`src/rtl/instr_mem_pkg.sv`:
```
// -----------------------------------------------------------------------------
// instr_mem_pkg
// Shared types and constants for the instruction-memory loader.
//   loader_state_t : loader FSM states
//   HDR_BYTES      : bytes in the word-count header (little-endian)
//   BYTES_PER_WORD : bytes packed into each 32-bit instruction word
//   word_count_t   : unsigned word count carried by the header
// -----------------------------------------------------------------------------
package instr_mem_pkg;

  typedef enum logic [2:0] {
    IDLE,
    HDR_LO,
    HDR_HI,
    DATA,
    WRITE,
    DONE
  } loader_state_t;

  localparam int HDR_BYTES      = 2;
  localparam int BYTES_PER_WORD = 4;

  typedef logic [HDR_BYTES*8-1:0] word_count_t;

endpackage

```
`src/rtl/instr_mem_loader_word_assembler.sv`:
```
// -----------------------------------------------------------------------------
// word_assembler
// Packs a byte stream little-endian into 32-bit words: the first byte of a
// word lands in bits [7:0], the last in bits [31:24].
// Ports:
//   clk, rst_n   : clock, asynchronous active-low reset
//   clear        : synchronous clear of byte index and partial word
//   byte_strobe  : a byte is being accepted this cycle
//   byte_in      : the byte being accepted
//   word         : packed word register (complete after the 4th strobe)
//   word_full    : high in the cycle the last byte of a word is strobed
// -----------------------------------------------------------------------------
module word_assembler
  import instr_mem_pkg::*;
(
  input  logic        clk,
  input  logic        rst_n,
  input  logic        clear,
  input  logic        byte_strobe,
  input  logic [7:0]  byte_in,
  output logic [31:0] word,
  output logic        word_full
);

  logic [1:0] byte_idx;

  // Shifting in from the top means that after four bytes the first byte has
  // walked down to [7:0]. The index wraps naturally back to 0 for the next
  // word, so no explicit clear is needed between words of one load.
  always_ff @(posedge clk or negedge rst_n) begin
    if (!rst_n) begin
      byte_idx <= '0;
      word     <= '0;
    end else if (clear) begin
      byte_idx <= '0;
      word     <= '0;
    end else if (byte_strobe) begin
      byte_idx <= byte_idx + 2'd1;
      word     <= {byte_in, word[31:8]};
    end
  end

  assign word_full = byte_strobe && (byte_idx == 2'(BYTES_PER_WORD - 1));

endmodule

```
`src/rtl/instr_mem_loader.sv`:
```
// -----------------------------------------------------------------------------
// instr_mem_loader
// Loads a program into the writable instruction memory from a byte-serial
// host stream. Stream format: 16-bit little-endian word count N, then N
// little-endian 32-bit words written to addresses 0..N-1. The CPU is stalled
// for the whole load; completion pulses load_done, a rejected header
// (N > memory_size) or an abort pulses load_err.
// Ports:
//   clk, rst_n          : clock, asynchronous active-low reset
//   load_start          : begin a load (only honoured in IDLE)
//   load_abort          : abandon the load in progress (not in IDLE/DONE)
//   in_valid, in_data   : byte stream, accepted when in_valid && in_ready
//   in_ready            : loader can accept a byte this cycle
//   mem_we, mem_waddr,
//   mem_wdata           : instruction memory write port (address/data hold
//                         their last values while mem_we is low)
//   cpu_stall           : registered, high whenever the loader is not IDLE
//   load_done, load_err : one-cycle status pulses
// -----------------------------------------------------------------------------
module instr_mem_loader
  import instr_mem_pkg::*;
#(
  parameter int memory_size      = 64,
  parameter int memory_addr_size = 6
) (
  input  logic                        clk,
  input  logic                        rst_n,
  input  logic                        load_start,
  input  logic                        load_abort,
  input  logic                        in_valid,
  input  logic [7:0]                  in_data,
  output logic                        in_ready,
  output logic                        mem_we,
  output logic [memory_addr_size-1:0] mem_waddr,
  output logic [31:0]                 mem_wdata,
  output logic                        cpu_stall,
  output logic                        load_done,
  output logic                        load_err
);

  loader_state_t state, next_state;

  logic [(HDR_BYTES-1)*8-1:0]  count_lo;
  word_count_t                 hdr_count;
  word_count_t                 remaining;
  logic [memory_addr_size-1:0] addr;
  logic [memory_addr_size-1:0] waddr_hold;
  logic [31:0]                 wdata_hold;

  logic        abort_ok;
  logic        byte_fire;
  logic        err_event;
  logic        asm_clear;
  logic        asm_strobe;
  logic        asm_full;
  logic [31:0] asm_word;

  // An abort only counts while a load is actually being received or written;
  // in DONE the completion already happened and wins.
  assign abort_ok = load_abort && (state inside {HDR_LO, HDR_HI, DATA, WRITE});

  // in_ready and mem_we are kept out of the next-state block so the
  // handshake -> word_full -> next_state path is a plain forward path.
  assign in_ready  = (state inside {HDR_LO, HDR_HI, DATA}) && !abort_ok;
  assign mem_we    = (state == WRITE) && !abort_ok;
  assign byte_fire = in_valid && in_ready;
  assign load_done = (state == DONE);

  // The full 16-bit count is only valid in the cycle the high byte is taken.
  assign hdr_count = {in_data, count_lo};

  assign asm_strobe = byte_fire && (state == DATA);
  assign asm_clear  = abort_ok || ((state == IDLE) && load_start);

  word_assembler u_word_assembler (
    .clk         (clk),
    .rst_n       (rst_n),
    .clear       (asm_clear),
    .byte_strobe (asm_strobe),
    .byte_in     (in_data),
    .word        (asm_word),
    .word_full   (asm_full)
  );

  always_ff @(posedge clk or negedge rst_n) begin
    if (!rst_n) state <= IDLE;
    else        state <= next_state;
  end

  // Next-state logic. The header is classified in the same cycle its high
  // byte is accepted; an abort overrides whatever the state wanted to do.
  always_comb begin
    next_state = state;
    err_event  = 1'b0;
    case (state)
      IDLE: begin
        if (load_start) next_state = HDR_LO;
      end
      HDR_LO: begin
        if (byte_fire) next_state = HDR_HI;
      end
      HDR_HI: begin
        if (byte_fire) begin
          if (hdr_count == '0) begin
            next_state = DONE;
          end else if (hdr_count > word_count_t'(memory_size)) begin
            next_state = IDLE;
            err_event  = 1'b1;
          end else begin
            next_state = DATA;
          end
        end
      end
      DATA: begin
        if (asm_full) next_state = WRITE;
      end
      WRITE: begin
        next_state = (remaining > word_count_t'(1)) ? DATA : DONE;
      end
      DONE: begin
        next_state = IDLE;
      end
      default: begin
        next_state = IDLE;
      end
    endcase
    if (abort_ok) begin
      next_state = IDLE;
      err_event  = 1'b1;
    end
  end

  // Header capture, words-remaining and write address. The address is not
  // bumped after the final word, so it stays inside the memory range even
  // for a full-size load.
  always_ff @(posedge clk or negedge rst_n) begin
    if (!rst_n) begin
      count_lo  <= '0;
      remaining <= '0;
      addr      <= '0;
    end else begin
      if (byte_fire && (state == HDR_LO)) begin
        count_lo <= in_data;
      end
      if (byte_fire && (state == HDR_HI)) begin
        remaining <= hdr_count;
        addr      <= '0;
      end
      if (mem_we) begin
        remaining <= remaining - word_count_t'(1);
        if (remaining > word_count_t'(1)) addr <= addr + 1'b1;
      end
    end
  end

  // Last-written address/data, so the write port holds steady between writes.
  always_ff @(posedge clk or negedge rst_n) begin
    if (!rst_n) begin
      waddr_hold <= '0;
      wdata_hold <= '0;
    end else if (mem_we) begin
      waddr_hold <= addr;
      wdata_hold <= asm_word;
    end
  end

  assign mem_waddr = mem_we ? addr     : waddr_hold;
  assign mem_wdata = mem_we ? asm_word : wdata_hold;

  // Stall follows the state being entered, so it drops in the same cycle the
  // FSM is back in IDLE. The error pulse appears the cycle after its cause.
  always_ff @(posedge clk or negedge rst_n) begin
    if (!rst_n) begin
      cpu_stall <= 1'b0;
      load_err  <= 1'b0;
    end else begin
      cpu_stall <= (next_state != IDLE);
      load_err  <= err_event;
    end
  end

endmodule

```
`config.mk`:
```
export PLATFORM = asap7
export DESIGN_NAME = instr_mem_loader
export DESIGN_NICKNAME = d
export VERILOG_FILES = /design/src/rtl/instr_mem_pkg.sv /design/src/rtl/instr_mem_loader_word_assembler.sv /design/src/rtl/instr_mem_loader.sv
export SDC_FILE = /design/constraint.sdc
export NUM_CORES = 1
export LEC_CHECK = 0
export BUFFER_PORTS_ARGS = -buffer_cell BUFx3_ASAP7_75t_R
export CAP_MARGIN = 20
export CORE_MARGIN = 0.5
export CORE_UTILIZATION = 47
export CORNER = TC
export DETAILED_ROUTE_END_ITERATION = 12
export GPL_ROUTABILITY_DRIVEN = 0
export HOLD_SLACK_MARGIN = 5.0
export PLACE_DENSITY = 0.67
export SYNTH_ARGS = -nofsm -noshare
export SYNTH_HDL_FRONTEND = slang
export SYNTH_HIERARCHICAL = 1
export SYNTH_MINIMUM_KEEP_SIZE = 0
export SYNTH_SLANG_ARGS = --single-unit
export TNS_END_PERCENT = 20
```
`constraint.sdc`:
```
# times in ps, capacitances in fF
create_clock -name clk -period 1050 [get_ports clk]
set_input_delay 157.5 -clock clk [delete_from_list [all_inputs] [get_ports clk]]
set_output_delay 157.5 -clock clk [all_outputs]
set_load 1 [all_outputs]
```
Word level (Yosys, flattened, before mapping)
Cells that the tools add are included.

$add $sub $neg: 3. $lt $le $gt $ge: 2. Eq/ne operators: 6. Mux-type cells: 25. Reduce and logical (&&, ||, !) cells: 18.

Operator list (number): 2-to-1 mux 32 bit (3); 2-to-1 mux 16 bit (2); 2-to-1 mux 6 bit (4); 2-to-1 mux 3 bit (7); > comparator 16 x 1 -> 1 bit, second input constant (1); > comparator 16 x 7 -> 1 bit, second input constant (1); logical NOT 16 bit (1); subtractor 16 x 1 -> 16 bit, second input constant (1); case mux 3 bit (5 select lines) (1); logical AND 1 bit (9); adder 6 x 1 -> 6 bit, second input constant (1); equality test 3 x 2 -> 1 bit, second input constant (2); equality test 3 bit, second input constant (2); 2-to-1 mux 2 bit (3); nonzero test 3 bit (2); 2-to-1 mux 1 bit (5); nonzero test 2 bit (2); nonzero test 4 bit (1); equality test 3 x 1 -> 1 bit, second input constant (1); logical NOT 3 bit (1); adder 2 x 1 -> 2 bit, second input constant (1); equality test 2 bit, second input constant (1); logical NOT 1 bit (1); logical OR 1 bit (1).

Register bits: 107. Input port bits: 13. Output and inout port bits: 43. Word-level logic and storage cells: 64.

Longest topological paths before layout
Gate-level depths: netlist of run 1.

Word-level depth: 12. Depth in mapped cells: 11. Depth with buffers taken out: 10.

Modules after synthesis
The synthesis of run 1 kept the hierarchy.

Modules (own cells, without submodules): instr_mem_loader (instances 1, cells each 338, area each 52.955 um^2, seq. area each 27.673 um^2); word_assembler (instances 1, cells each 151, area each 23.328 um^2, seq. area each 12.889 um^2).

Worst setup path before layout of run 1
OpenSTA, ideal clock, no wires.

Kind: input port to output port. From: input port load_abort. To: output port mem_wdata[20]. Data arrival time: 321.1 ps. Setup slack: 571.4 ps. Stages on the path: 5. Cell sequence: OR3x2 -> BUFx2 -> BUFx2 -> NAND2x1 -> OA21x2.

Longest elaborated chain between the ends: 4.

Ends and longest elaborated chain: start, declared (line instr_mem_loader.sv:29) `input logic load_abort,`; logical AND 1 bit (line instr_mem_loader.sv:60) `assign abort_ok = load_abort && (state inside {HDR_LO, HDR_HI, DATA, WRITE});`; logical NOT 1 bit (line instr_mem_loader.sv:65) `assign mem_we = (state == WRITE) && !abort_ok;`; logical AND 1 bit (line instr_mem_loader.sv:65); 2-to-1 mux 32 bit (line instr_mem_loader.sv:168) `assign mem_wdata = mem_we ? asm_word : wdata_hold;`; end, declared (line instr_mem_loader.sv:35) `output logic [31:0] mem_wdata,`.

Every way passes these cells.

Worst setup path in the final report of run 1
From: register state[1]. To: output port mem_wdata[25].

Longest elaborated chain between the ends: 6. Elaborated cells between the ends (all ways): 9. Those cells by class: eq/ne: 4; mux: 1; reduce/logical: 4.

Ends and longest elaborated chain: start, declared (line instr_mem_loader.sv:41) `loader_state_t state, next_state;`; start signal, assigned (line instr_mem_loader.sv:87) `else state <= next_state;`; equality test 3 x 1 -> 1 bit, or another cell as far along (line instr_mem_loader.sv:60); nonzero test 4 bit (line instr_mem_loader.sv:60); logical AND 1 bit (line instr_mem_loader.sv:60); logical NOT 1 bit (line instr_mem_loader.sv:65); logical AND 1 bit * (line instr_mem_loader.sv:65); 2-to-1 mux 32 bit * (line instr_mem_loader.sv:168).

Every way passes the cells marked *; elsewhere a longest branch is shown, timed or not.

==> results.json, run 1 <==
{
  "drcViolationCount": 0,
  "maxSlewHeadroom_pct": 38.3,
  "ctsResizeCount": 0,
  "drt_wl_total_um": 1370,
  "start_util_pct": 47.4,
  "p_clk_share_pct": 20.7,
  "core_um2": 161,
  "critPathMaxFanout": 56,
  "wl_per_cell_um": 1.87,
  "worst_ep_required_time_ps": 893,
  "die_y_um": 13.7,
  "fmax_mhz": 1580,
  "grt_pass1_vias": 4727,
  "hold_class": "reg2reg",
  "grt_pass1_wl_um": 2270,
  "cp_cell_sequence": "NAND2x2 > OR3x2 > BUFx3 > OA21x2 > BUFx3",
  "grt_remaining_overflow": 0,
  "cts_tree": "built",
  "cts.clk_slew.worst_paths_ps": 31,
  "crit_arrival_ps": 475,
  "ys_ff_latch": 107,
  "p_sw_uw": 106,
  "htreeDepth": 3,
  "vias": 4963,
  "p_int_uw": 183,
  "p_leak_nw": 58.2,
  "syn_area_per_cell_um2": 0.156,
  "cp_common_cell": "BUFx3",
  "drtIter0Drc": 164,
  "peakVddDrop_v": 0.00123,
  "cts.hold.buffers_added": 0,
  "rows": 47,
  "cp_slowest_cell": "BUFx3",
  "area_delta_synth_final_pct": 14.1,
  "final_layout_size_suffix_gt1_share_pct": 28.3,
  "postCtsSetupRepairBufs": 0,
  "hold_viol_final": 0,
  "finalNonFillerCells": 733,
  "powerDensity_nw_per_um2": 3320,
  "io_buffer_count": 55,
  "status": "finished clean",
  "timing.setup.critical_path_class": "reg2out",
  "post-route-min-period_ps": 632,
  "grt_max_degree": 59,
  "ant_nets": 0,
  "max_cap_viol_count": 0,
  "startpoint_type": "flip-flop",
  "insertion_delay_ps": 67,
  "track_usage_pct": 9.20,
  "num_antenna_cells": 0,
  "max_stage_delay_ps": 97,
  "worstMarginPinSlew_ps": 197,
  "swShare_pct": 36.7,
  "tns_ps": 0,
  "cts_buffers": 9,
  "first_pass_iters": 4,
  "rsz0062_at_grt": "false",
  "yosysWarningCount": 33,
  "ys_seq_area_share_pct": 53.2,
  "cts.sinks": 107,
  "ys_types": 38,
  "maxSlewViolCount": 0,
  "hpwl_um": 932,
  "die_x_um": 13.7,
  "ff2ff_setup_slack_ps": 558,
  "synthCells": 489,
  "setup_violations": 0,
  "endpoint_kind": "output pin",
  "post-route-period-util_pct": 60.2,
  "fin_worst_skew_ps": 4.91,
  "cts_root_buf": "BUFx4",
  "p_comb_share_pct": 27.5,
  "clockBufferDepth": 2,
  "layout.nets": 647,
  "p_seq_share_pct": 51.7,
  "n_fill_cell": 827,
  "dp_cells": 717,
  "boundaryPins": 56,
  "syn_area_um2": 76.3,
  "viasPerCell": 6.77,
  "dieArea_um2": 189
}
## final timing paths
check,endpoint,depth (start not counted),startpoint
max reg2reg,cpu_stall,11,state[1]
min in group asynchronous,wdata_hold[11],1,rst_n
max in group asynchronous,remaining[0],2,rst_n
min reg2reg,waddr_hold[3],1,waddr_hold[3]
max,mem_wdata[25],5,state[1]
min,waddr_hold[3],1,waddr_hold[3]
## cell type report
type / instances / area [µm²] / share of cell area, %
Clock inverter: 6 / 0.496 / 0.569
Multi-Input combinational cell: 290 / 29.7 / 34.1
Inverter: 61 / 2.83 / 3.25
Tap cell: 94 / 2.74 / 3.15
Tie cell: 107 / 4.68 / 5.38
Clock buffer: 10 / 0.991 / 1.14
Timing Repair Buffer: 58 / 5.07 / 5.83
Sequential cell: 107 / 40.6 / 46.6
## flip-flops by register name (all words and copies together), names as in the netlist
| register | cells |
|---|---|
| count_lo | 8 |
| load_err | 1 |
| cpu_stall | 1 |
| wdata_hold | 32 |
| u_word_assembler/byte_idx | 2 |
| state | 3 |
| u_word_assembler/word | 32 |
| remaining | 16 |
| addr | 6 |
| waddr_hold | 6 |
## kinds of logic after synthesis
logic type	synth area share [%]
and+or+nand+nor	19.0
AOI/OAI and AO/OA	19.3
DFF	53.2
buffers and inverters	7.80
xor gates and xnor gates	0.650
other	0.115
## synth_stat cells
master	n	share of area [%]
OA21x2	46	6.2
AND5x1	5	0.76
NAND3x1	1	0.21
BUFx6f	3	0.57
AO222x2	1	0.23
NAND2x1	81	9.3
AOI22x1	1	0.19
XNOR2x1	1	0.23
OA211x2	36	5.5
OR3x1	5	0.57
AND4x2	3	0.46
BUFx12f	4	1.4
INVx11	1	0.25
AO21x1	17	1.9
TIEHIx1	2	0.11
OR3x2	1	0.13
AO32x1	5	0.76
OAI21x1	10	1.5
XNOR2x2	2	0.42
NOR2x1	9	1.0
OR4x1	4	0.54
NAND2x2	2	0.38
AO221x1	6	1.1
OR5x1	3	0.46
NOR3x1	4	0.84
AOI21x1	9	1.4
AND4x1	9	1.2
DFFASRHQNx1	107	53
AND2x2	8	0.92
AND3x2	1	0.13
INVx1	59	3.4
BUFx2	20	1.9
AND3x1	14	1.6
AOI211x1	1	0.23
INVx2	1	0.076
OA22x2	1	0.19
OR2x2	4	0.46
BUFx3	2	0.23
## power by group through the flow
| stage | clock [mW] | sequential [mW] | combinational (mW) |
|---|---|---|---|
| after CTS | 0.0612 | 0.149 | 0.0798 |
| after detailed placement | 0 | 0.152 | 0.0794 |
| after global placement | 0 | 0.152 | 0.0784 |
| after floorplan | 0 | 0.148 | 0.0685 |
| final | 0.0599 | 0.150 | 0.0796 |
| after global routing | 0.0648 | 0.151 | 0.0842 |
## metal layers
metal	share of wire [%]	routed length (µm)	GRT usage (%)
M5	1.9	26	2.00
M2	40	545	21.6
M6	0	0	0
M4	7.1	97	2.90
M3	51	703	18.6
M7	0	0	0
## cell usage in the layout, fill, tap and decap left out, types with 2 or more instances in the layout
cell | Yosys | routed
AOI21x1 | 9 | 9
OA21x2 | 46 | 46
INVx1 | 59 | 59
BUFx4 | 0 | 9
AND3x1 | 14 | 14
DFFASRHQNx1 | 107 | 107
AND4x1 | 9 | 9
BUFx3 | 2 | 58
TIEHIx1 | 2 | 107
OR3x1 | 5 | 5
AO32x1 | 5 | 5
AND5x1 | 5 | 5
OA211x2 | 36 | 36
XNOR2x2 | 2 | 2
AND2x2 | 8 | 8
AO221x1 | 6 | 6
NAND2x1 | 81 | 81
NOR3x1 | 4 | 4
NOR2x1 | 9 | 9
NAND2x2 | 2 | 2
AND4x2 | 3 | 3
OR2x2 | 4 | 4
AO21x1 | 17 | 17
OAI21x1 | 10 | 10
INVx3 | 0 | 4
OR5x1 | 3 | 3
OR4x1 | 4 | 4
## worst max-delay path, delay by kind of cell, from the launching register on
| family | cells | cell delay (ps) |
|---|---|---|
| AOI/OAI and AO/OA | 1 | 50 |
| buffers and inverters | 2 | 116 |
| DFF | 1 | 92 |
| and+or+nand+nor | 2 | 120 |
## metrics by stage
stage	instance area, µm²	util [%]	power [mW]	setup WS (ps)	hold slack [ps]
finish	87.1	54.1	0.289	418	55.9
global route	87.1	54.1	0.300	405	59.1
CTS	87.1	54.1	0.290	422	56.0
detailed placement	85.6	53.1	0.232	442	57.1
global placement	85.6	53.1	0.231	443	56.7
floorplan	80.9	-	0.216	571	56.2
Note: power is estimated with default switching activity, not from simulation.
==> inputs of run 2 (changes only) <==
clock period = 630 ps   (was 1050 ps; I/O delays follow)
==> results.json, run 2 (synthesis results as in run 1) <==
{
  "start_util_pct": 47.4,
  "rr_worst_depth": 6,
  "hold_viol_final": 0,
  "p_int_uw": 321,
  "ff2ff_setup_slack_ps": 191,
  "maxSlewViolCount": 0,
  "p_sw_uw": 174,
  "timing.setup.critical_path_class": "reg2out",
  "ctsResizeCount": 0,
  "cts.clk_slew.worst_paths_ps": 31,
  "wl_per_cell_um": 1.90,
  "tns_ps": 0,
  "n_fill_cell": 830,
  "final_layout_size_suffix_gt1_share_pct": 28.4,
  "cp_slowest_cell": "DFFASRHQNx1",
  "p_clk_share_pct": 22.7,
  "peakVddDrop_v": 0.00142,
  "core_um2": 161,
  "top_regs": "u_word_assembler/word (32), wdata_hold (32), remaining (16)",
  "cts_root_buf": "BUFx4",
  "postCtsSetupRepairBufs": 0,
  "crit_arrival_ps": 453,
  "endpoint_kind": "output pin",
  "grt_pass1_wl_um": 2310,
  "setup_violations": 0,
  "regToRegEndpoint": "addr[5]",
  "cp_cell_sequence": "NAND2x2 > OR3x2 > INVx2 > AND2x2 > AOI21x1 > BUFx3",
  "startpoint_type": "flip-flop",
  "fin_worst_skew_ps": 5.51,
  "post-route-period-util_pct": 86.9,
  "max_stage_delay_ps": 91,
  "hold_depth": 3,
  "placed_area_um2": 85.7,
  "top_usage_layer": "M2",
  "cts_tree": "built",
  "rsz0062_at_grt": "false",
  "min_from": "in_data[6]",
  "fmax_mhz": 1830,
  "grt_util_m3_pct": 18.5,
  "die_x_um": 13.7,
  "vias": 5089,
  "grt_use_m2_pct": 22.4,
  "drt_wl_total_um": 1400,
  "rows": 47,
  "hold_class": "in2reg",
  "p_seq_share_pct": 50.4,
  "layout.nets": 648,
  "holdPathEnd": "remaining[14]",
  "htreeDepth": 3,
  "cts_buffers": 9,
  "grt_remaining_overflow": 0,
  "dieArea_um2": 189,
  "powerDensity_nw_per_um2": 5660,
  "cts.sinks": 107,
  "design_area_um2": 87.5,
  "worstReg2RegStart": "state[1]",
  "cts.hold.buffers_added": 0,
  "io_buffer_count": 55,
  "num_antenna_cells": 0,
  "drtIter0Drc": 165,
  "m4_usage_pct": 2.60,
  "track_usage_pct": 9.40,
  "worstMarginPinSlew_ps": 237,
  "grt_max_degree": 75,
  "max_cap_viol_count": 0,
  "ant_nets": 0,
  "viasPerCell": 6.93,
  "swShare_pct": 35.2,
  "critPathMaxFanout": 35,
  "first_pass_iters": 4,
  "boundaryPins": 56,
  "maxSlewHeadroom_pct": 26.1,
  "p_comb_share_pct": 26.9,
  "clockBufferDepth": 2,
  "p_leak_nw": 59.1,
  "most-common-layout-cells": "DFFASRHQNx1, TIEHIx1, NAND2x1, INVx1, BUFx3",
  "grt_pass1_vias": 4733,
  "die_y_um": 13.7,
  "hpwl_um": 971,
  "post-route-min-period_ps": 548,
  "area_delta_synth_final_pct": 14.7,
  "drcViolationCount": 0,
  "status": "finished clean",
  "insertion_delay_ps": 67,
  "worst_ep_required_time_ps": 536
}
==> run 2: cell count changes in the layout (fill, tap and decap cells not counted) <==
cell    delta
BUFx10     +2
BUFx6f     +1
BUFx8      +1
INVx3      -1
INVx4      -1
INVx6      -1
==> run 2: layer usage <==
metal	part of all wire [%]	wire (µm)
M4	8.9	124
M7	0	0
M2	39	541
M5	2.3	32
M6	0	0
M3	50	699
==> run 2: metrics by stage <==
step	cells	hold WS (ps)	util [%]	setup WS (ps)	total power [mW]
floorplan	594	56.2	-	245	0.360
global placement	718	56.2	53.2	178	0.383
detailed placement	718	58.0	53.2	165	0.387
CTS	734	43.1	54.3	86.1	0.497
global route	734	40.4	54.3	65.9	0.514
finish	734	45.3	54.3	82.5	0.495
==> run 2: power groups by stage <==
stage	clock network (mW)	registers (mW)	logic [mW]
5_1_grt	0.120	0.252	0.141
6_report	0.112	0.249	0.133
3_5_place_dp	0	0.254	0.133
2_1_floorplan	0	0.246	0.114
3_3_place_gp	0	0.253	0.131
4_1_cts	0.114	0.249	0.133
==> run 2: worst max path at each step <==
stage,from,end,slack [ps],cells after the start
after floorplan,load_abort,cpu_stall,245,11
after global placement,load_abort,mem_wdata[1],178,6
after detailed placement,state[1],mem_waddr[3],165,6
after CTS,state[1],mem_waddr[3],86,6
after global routing,state[1],mem_waddr[4],66,6
final,state[1],mem_waddr[3],82,6
==> run 2: area by class of cell <==
cell class	count	area [µm²]	area share (%)
clock buffer	13	1.57	1.80
clock inverter	3	0.219	0.250
inverter	61	2.83	3.23
multi-input combinational	290	29.7	33.9
sequential	107	40.6	46.4
tap	94	2.74	3.13
tie	107	4.68	5.35
timing repair buffer	59	5.22	5.96
==> run 2: critical path, delay by kind of cell, from the launching register on <==
family          cells  cell delay (ps)
simple gates        3              161
buf+inv             2               99
compound gates      1               16
flops               1               90
==> inputs of run 3 (changes only) <==
BUFFER_PORTS_ARGS = not set   (was -buffer_cell BUFx3_ASAP7_75t_R)
DONT_BUFFER_PORTS = 1   (was not set)
PLACE_DENSITY = 0.64   (was 0.67)
==> results.json, run 3 (synthesis results as in run 1) <==
{
  "status": "finished clean",
  "rr_worst_depth": 10,
  "hold_viol_final": 0,
  "track_usage_pct": 9.02,
  "regToRegEndpoint": "cpu_stall",
  "place_ws_ps": 198,
  "area_delta_synth_final_pct": 8.56,
  "most-common-layout-cells": "DFFASRHQNx1, TIEHIx1, NAND2x1, INVx1, OA21x2",
  "core_um2": 161,
  "p_leak_nw": 53.3,
  "cts.hold.buffers_added": 1,
  "powerDensity_nw_per_um2": 5880,
  "peakVddDrop_v": 0.00140,
  "insertion_delay_ps": 66,
  "post-route-period-util_pct": 82.3,
  "cts_root_buf": "BUFx4",
  "layout.nets": 592,
  "maxSlewHeadroom_pct": 32.2,
  "drtIter0Drc": 157,
  "endpoint_kind": "output pin",
  "timing.setup.critical_path_class": "reg2out",
  "grt_remaining_overflow": 0,
  "setup_violations": 0,
  "vias": 4808,
  "worstMarginPinSlew_ps": 217,
  "maxSlewViolCount": 0,
  "cts.clk_slew.worst_paths_ps": 30,
  "dp_cells": 661,
  "postCtsSetupRepairBufs": 0,
  "start_util_pct": 47.4,
  "cts_buffers": 9,
  "startpoint_type": "flip-flop",
  "io_buffer_count": 0,
  "drt_wl_total_um": 1370,
  "ant_nets": 0,
  "first_pass_iters": 3,
  "max_cap_viol_count": 0,
  "critPathMaxFanout": 58,
  "worst_ep_required_time_ps": 536,
  "final_layout_size_suffix_gt1_share_pct": 21.6,
  "wl_per_cell_um": 2.02,
  "fin_hold_ws_ps": 25.9,
  "grt_pass1_vias": 4395,
  "cts.sinks": 107,
  "design_area_um2": 82.8,
  "num_antenna_cells": 0,
  "top_regs": "u_word_assembler/word (32), wdata_hold (32), remaining (16)",
  "finalNonFillerCells": 678,
  "layout_setup_ws_ps": 111,
  "worstReg2RegStart": "state[1]",
  "drcViolationCount": 0,
  "fmax_mhz": 1930,
  "ff2ff_setup_slack_ps": 210,
  "hold_class": "in2async",
  "grt_max_degree": 108,
  "dieArea_um2": 189,
  "clockBufferDepth": 2,
  "die_y_um": 13.7,
  "hpwl_um": 923,
  "grt_pass1_wl_um": 2200,
  "post-route-min-period_ps": 519,
  "crit_arrival_ps": 424,
  "die_x_um": 13.7,
  "htreeDepth": 3,
  "placed_area_um2": 80.8,
  "fin_worst_skew_ps": 4.94,
  "cts_tree": "built",
  "rsz0062_at_grt": "false",
  "viasPerCell": 7.09,
  "boundaryPins": 56,
  "rows": 47,
  "tns_ps": 0
}
run 3: cell count changes in the layout (fill, tap and decap cells not counted):
cell / before / now
BUFx2: 1 / 2
BUFx6f: 1 / 0
BUFx3: 58 / 1
INVx3: 3 / 1
INVx5: 0 / 1
BUFx10: 2 / 4
run 3: area by class of cell:
type,count,area (µm²)
flip-flops and latches,107,40.6
clock buffers,14,1.68
fillers,865,78.2
clock inverters,2,0.175
inverters,61,2.83
multi-input cells,290,29.7
tie cells,107,4.68
well taps,94,2.74
repair buffers,3,0.467
run 3: routing by layer:
| layer | routed length (µm) | vias up | GRT usage [%] |
|---|---|---|---|
| M1 | - | 1728 | - |
| M2 | 512 | 2775 | 20.3 |
| M3 | 695 | 264 | 18.4 |
| M4 | 129 | 41 | 2.94 |
| M5 | 34 | 0 | 2.56 |
| M6 | 0 | 0 | 0 |
| M7 | 0 | - | 0 |
run 3: worst max-delay path, cell delays in order (launching register included):
cell         delay [ps]
DFFASRHQNx1          90
NAND2x2              23
OR3x2                85
BUFx10               63
NAND2x1              28
OA21x2               29
run 3: stage by stage:
stage               total power [mW]  util [%]
floorplan                      0.360         -
global placement               0.369      50.2
detailed placement             0.371      50.2
CTS                            0.488      51.4
global route                   0.505      51.4
finish                         0.487      51.4
run 3: power breakdown:
group          internal [mW]  total (mW)  switching, mW
Sequential             0.207       0.249         0.0417
Combinational         0.0576       0.122         0.0646
Clock                 0.0506       0.116         0.0650
Total                  0.316       0.487          0.171
run 3: worst max path at each step:
stage / cells after the start / slack, ps / endpoint / start
after floorplan: 11 / 245 / cpu_stall / load_abort
after global placement: 5 / 205 / mem_waddr[3] / state[1]
after detailed placement: 5 / 198 / mem_waddr[3] / state[1]
after CTS: 5 / 118 / mem_waddr[4] / state[1]
after global routing: 5 / 98 / mem_waddr[4] / state[1]
final: 5 / 111 / mem_wdata[29] / state[1]
